==> config.mk <==
export PLATFORM = asap7
export DESIGN_NAME = sync_fifo_param
export DESIGN_NICKNAME = d
export VERILOG_FILES = /design/src/rtl/sync_fifo_param.sv
export SDC_FILE = /design/constraint.sdc
export NUM_CORES = 1
export LEC_CHECK = 0
export BUFFER_PORTS_ARGS = -buffer_cell BUFx2_ASAP7_75t_R
export CELL_PAD_IN_SITES_DETAIL_PLACEMENT = 0
export CELL_PAD_IN_SITES_GLOBAL_PLACEMENT = 1
export CORE_AREA = 1 1 16.2 16.4
export CORNER = WC
export DETAILED_ROUTE_END_ITERATION = 7
export DIE_AREA = 0 0 17.2 17.4
export PLACE_DENSITY_LB_ADDON = 0.1
export SYNTH_ARGS = -nofsm -noshare
export SYNTH_HDL_FRONTEND = slang
export SYNTH_SLANG_ARGS = --single-unit
==> constraint.sdc <==
# times in ps, capacitances in fF
create_clock -name clk -period 810 [get_ports clk]
set_input_delay 162 -clock clk [delete_from_list [all_inputs] [get_ports clk]]
set_output_delay 162 -clock clk [all_outputs]
set_load 5 [all_outputs]
==> src/rtl/sync_fifo_param.sv <==
// sync_fifo_param: parametrised single-clock FIFO.
// Pointers carry one extra wrap bit, so full and empty can be told apart
// without a separate counter. Every flag comes from the registered pointers
// only. Simultaneous read and write are both accepted, including a write
// into a full FIFO when a read is accepted in the same cycle. Read side
// is either first-word-fall-through (FWFT=1) or registered with one cycle
// of latency (FWFT=0).
//
// Handshake: a write is taken on a rising edge when wr_en is high and the
// FIFO is not full, or when it is full but a read is taken on the same
// edge. A read is taken when rd_en is high and the FIFO is not empty.
// There is no backpressure beyond the full/empty flags. A rejected request
// sets the matching sticky error flag. clr overrides both requests.
module sync_fifo_param #(
    parameter int DATA_W    = 16,
    parameter int ADDR_W    = 3,
    parameter int AFULL_TH  = 6,
    parameter int AEMPTY_TH = 2,
    parameter int FWFT      = 1
) (
    input  logic              clk,
    input  logic              rst_n,
    input  logic              clr,
    input  logic              wr_en,
    input  logic [DATA_W-1:0] wr_data,
    input  logic              rd_en,
    output logic [DATA_W-1:0] rd_data,
    output logic              rd_valid,
    output logic              full,
    output logic              empty,
    output logic              almost_full,
    output logic              almost_empty,
    output logic [ADDR_W:0]   count,
    output logic              overflow,
    output logic              underflow
);

    localparam int              DEPTH        = 1 << ADDR_W;
    localparam logic [ADDR_W:0] C_PTR_ONE    = {{ADDR_W{1'b0}}, 1'b1};
    localparam logic [ADDR_W:0] C_AFULL_TH   = AFULL_TH[ADDR_W:0];
    localparam logic [ADDR_W:0] C_AEMPTY_TH  = AEMPTY_TH[ADDR_W:0];

    logic [DATA_W-1:0] r_mem [DEPTH];
    logic [ADDR_W:0]   r_wr_ptr;
    logic [ADDR_W:0]   r_rd_ptr;
    logic              r_overflow;
    logic              r_underflow;

    logic [ADDR_W:0]   w_count;
    logic              w_empty;
    logic              w_full;
    logic              w_rd_acc;
    logic              w_wr_acc;

    // Occupancy, flags and accept decisions from registered pointers and requests
    always_comb begin
        w_count  = r_wr_ptr - r_rd_ptr;
        w_empty  = (r_wr_ptr == r_rd_ptr);
        w_full   = (r_wr_ptr[ADDR_W] != r_rd_ptr[ADDR_W]) &&
                   (r_wr_ptr[ADDR_W-1:0] == r_rd_ptr[ADDR_W-1:0]);
        w_rd_acc = rd_en & ~w_empty & ~clr;
        w_wr_acc = wr_en & (~w_full | w_rd_acc) & ~clr;
    end

    assign count        = w_count;
    assign empty        = w_empty;
    assign full         = w_full;
    assign almost_full  = (w_count >= C_AFULL_TH);
    assign almost_empty = (w_count <= C_AEMPTY_TH);
    assign overflow     = r_overflow;
    assign underflow    = r_underflow;

    // Storage array; contents are deliberately left unreset
    always_ff @(posedge clk) begin
        if (w_wr_acc) begin
            r_mem[r_wr_ptr[ADDR_W-1:0]] <= wr_data;
        end
    end

    // Write and read pointers, advanced on accepted requests, zeroed by flush
    always_ff @(posedge clk or negedge rst_n) begin
        if (!rst_n) begin
            r_wr_ptr <= '0;
            r_rd_ptr <= '0;
        end else if (clr) begin
            r_wr_ptr <= '0;
            r_rd_ptr <= '0;
        end else begin
            if (w_wr_acc) begin
                r_wr_ptr <= r_wr_ptr + C_PTR_ONE;
            end
            if (w_rd_acc) begin
                r_rd_ptr <= r_rd_ptr + C_PTR_ONE;
            end
        end
    end

    // Sticky error flags: set on a rejected request, held until flush or reset
    always_ff @(posedge clk or negedge rst_n) begin
        if (!rst_n) begin
            r_overflow  <= 1'b0;
            r_underflow <= 1'b0;
        end else if (clr) begin
            r_overflow  <= 1'b0;
            r_underflow <= 1'b0;
        end else begin
            if (wr_en & ~w_wr_acc) begin
                r_overflow <= 1'b1;
            end
            if (rd_en & ~w_rd_acc) begin
                r_underflow <= 1'b1;
            end
        end
    end

    generate
        if (FWFT != 0) begin : g_fwft
            // Head word is presented combinationally whenever data is present
            assign rd_data  = r_mem[r_rd_ptr[ADDR_W-1:0]];
            assign rd_valid = ~w_empty;
        end else begin : g_reg
            logic [DATA_W-1:0] r_rd_data;
            logic              r_rd_valid;

            // Capture the head word on an accepted read; valid for one cycle
            always_ff @(posedge clk or negedge rst_n) begin
                if (!rst_n) begin
                    r_rd_data  <= '0;
                    r_rd_valid <= 1'b0;
                end else if (clr) begin
                    r_rd_valid <= 1'b0;
                end else begin
                    r_rd_valid <= w_rd_acc;
                    if (w_rd_acc) begin
                        r_rd_data <= r_mem[r_rd_ptr[ADDR_W-1:0]];
                    end
                end
            end

            assign rd_data  = r_rd_data;
            assign rd_valid = r_rd_valid;
        end
    endgenerate

endmodule

==> results.ini <==
[placement]
placed_cells = 932
io_buffer_count = 47
dp_hpwl_mm = 1.605
gp_congestion = 0.5483

[global_routing]
grt_first_pass_wirelength_mm = 3.850
grt_overflow = 0
first_global_vias = 6673
grt_usage_pct = 10.51
grt_max_degree = 56

[timing]
max_freq_ghz = 1.307
fin_worst_skew_ps = 9.110
post-route-period-util_pct = 94.43
hold_viol_final = 0
setup_viol = 0
tightest_slew_ps = 260.9
final_max_slew_viol_count = 0
period_minus_slack_ps = 764.9
relSlewSlack_pct = 18.46
setup_tns_ps = 0
rsz0062_at_grt = no

[route]
drt_first_pass_iters = 4
drcViolationCount = 0
num_vias = 7509
routed_via_density = 7.789
ant_nets = 0
wire_per_inst_um = 2.676
drt_iter0_markers = 169
routed_wl_mm = 2.580

[yosys]
synth_area_leaders = DFFHQNx1 (37%), AO22x1 (7.0%), AO21x1 (6.6%), NOR2x1 (6.3%), OA211x2 (5.7%)
syn_area_um2 = 101.9
synthTopCellsByCount = DFFHQNx1 (128), INVx1 (93), AO21x1 (77)
syn-mean-instance-area_um2 = 0.1258
synth-main-ff-cell = DFFHQNx1
synthCells = 810
yosysTopAreaCell = DFFHQNx1
ys_async_sr_fraction_pct = 7.246
ys.warnings.count = 1
yosys.area.top_type_share_pct = 36.62
ys_seq_area_share_pct = 40.34
synth-seq-cells = 138
synth_cell_type_count = 32
synth_most_common_cell = DFFHQNx1

[clock_tree]
clk_pin_slew_worst_paths_ps = 25
root_buffer = BUFx4
htreeDepth = 4
insertion_delay_ps = 125
clk_path_buf_depth = 2
postCtsHoldBufs = 0
numCtsBuffers = 17
tritoncts = done
post-cts-setup-buffer-count = 0
clkSinkCount = 138
cts.repair.resized = 0

[floorplanning]
fp.dieH_um = 17.40
initial_core_util_pct = 44.43
die_area_um2 = 299.3
die_w_um = 17.20
coreArea_um2 = 229.4
io_pins = 48
rows = 56

[final_layout]
nFillCells = 1159
diodes = 0
post-route-util_pct = 48.47
layout.nets = 862
finalNonFillerCells = 964
area_growth_pct = 9.098
layout-drive-gt1-share_pct = 26.41

[critical_path]
ff2ff_setup_slack_ps = 173
worst_r2r_endpoint = r_mem[1][12]$_DFFE_PP_
critPathCaptureType = output port
start_kind = register
rr_startpoint = r_wr_ptr[0]$_DFFE_PN0P_
required_ps = 648
rr_worst_depth = 5
crit_fanout = 13
crit_end = almost_full
crit_arrival_ps = 603
critPathLaunch = r_wr_ptr[0]$_DFFE_PN0P_
worstSetupPathType = register to output port

[worst_hold_path]
hp-class = input pin to async pin

[flow_run]
cap_violations = 0

[power]
power.density_nw_per_um2 = 4734
ir_drop_uv = 2020
leakage_nw = 1286

[outcome]
status = complete, no violations

==> cell type report <==
cell class | instances | area, um^2 | share of cell area (%)
Timing Repair Buffer | 67 | 5.030 | 4.523
Clock inverter | 6 | 0.5395 | 0.4851
Tie cell | 10 | 0.4374 | 0.3933
Multi-Input combinational cell | 510 | 51.53 | 46.34
Inverter | 95 | 4.184 | 3.763
Sequential cell | 138 | 41.12 | 36.97
Clock buffer | 26 | 5.103 | 4.589
Tap cell | 112 | 3.266 | 2.937
==> kinds of logic (layout without fill, tap and decap cells) <==
family | after synthesis | in the layout | share of synthesized area [%]
buffers and inverters | 161 | 194 | 9.069
AOI/OAI and AO/OA | 240 | 240 | 25.79
xor gates and xnor gates | 8 | 8 | 1.259
adders and majority gates | 2 | 2 | 0.4005
DFF | 138 | 138 | 40.34
other | 1 | 10 | 0.04291
and+or+nand+nor | 260 | 260 | 23.10
==> state kept, by name (all words and copies together), names as in the netlist <==
name and flops:
r_mem 128, underflow 1, r_wr_ptr 4, overflow 1, r_rd_ptr 4
==> per-layer routing <==
metal	wire (um)	share of wire [%]	GRT usage [%]
M2	1063	41	24.92
M3	1283	50	21.57
M4	197	7.6	2.611
M5	36	1.4	1.901
M6	0	0	0
M7	0	0	0
==> worst min-delay path by stage <==
stage	from	to	slack [ps]	cells after the start
global route	rst_n	r_rd_ptr[2]$_DFFE_PN0P_	30	1
finish	rst_n	overflow$_DFFE_PN0P_	38	1
detailed placement	r_mem[2][14]$_DFFE_PP_	r_mem[2][14]$_DFFE_PP_	97	2
CTS	rst_n	r_rd_ptr[3]$_DFFE_PN0P_	36	1
global placement	r_mem[2][14]$_DFFE_PP_	r_mem[2][14]$_DFFE_PP_	96	2
floorplan	r_mem[4][1]$_DFFE_PP_	r_mem[4][1]$_DFFE_PP_	94	2
==> per-stage QoR <==
step / setup slack [ps] / total power (W) / hold WS, ps / instance area (um^2)
global route: 14.57 / 0.0005409 / 30.49 / 111.2
detailed placement: 178.4 / 0.0003600 / 96.66 / 105.6
floorplan: 0.04474 / 0.0003365 / 94.37 / 102.3
CTS: 43.24 / 0.0005277 / 36.30 / 111.2
global placement: 183.7 / 0.0003597 / 96.39 / 105.6
finish: 45.09 / 0.0005264 / 38.24 / 111.2
==> worst max-delay path, cell delays in order, from the launching register on <==
cell and delay, ps:
DFFASRHQNx1 157, NAND2x1 41, FAx1 58, FAx1 128, AO21x1 50, BUFx2 43
==> report_power, final <==
group	internal [W]	total, W	switching, W
Sequential	0.000201	0.000218	0.0000167
Clock	0.000105	0.000171	0.0000657
Combinational	0.0000694	0.000138	0.0000676
==> cell usage in the layout (no fill, tap or decap), drive strengths merged, types with 37 or more instances in the layout <==
cell / instances
AO22: 64
AND3: 57
OA21: 45
AO21: 77
DFFHQN: 128
OA211: 50
INV: 101
BUF: 93
OR3: 37
NAND2: 69
NOR2: 73
Note: power is estimated with default switching activity, not from simulation.
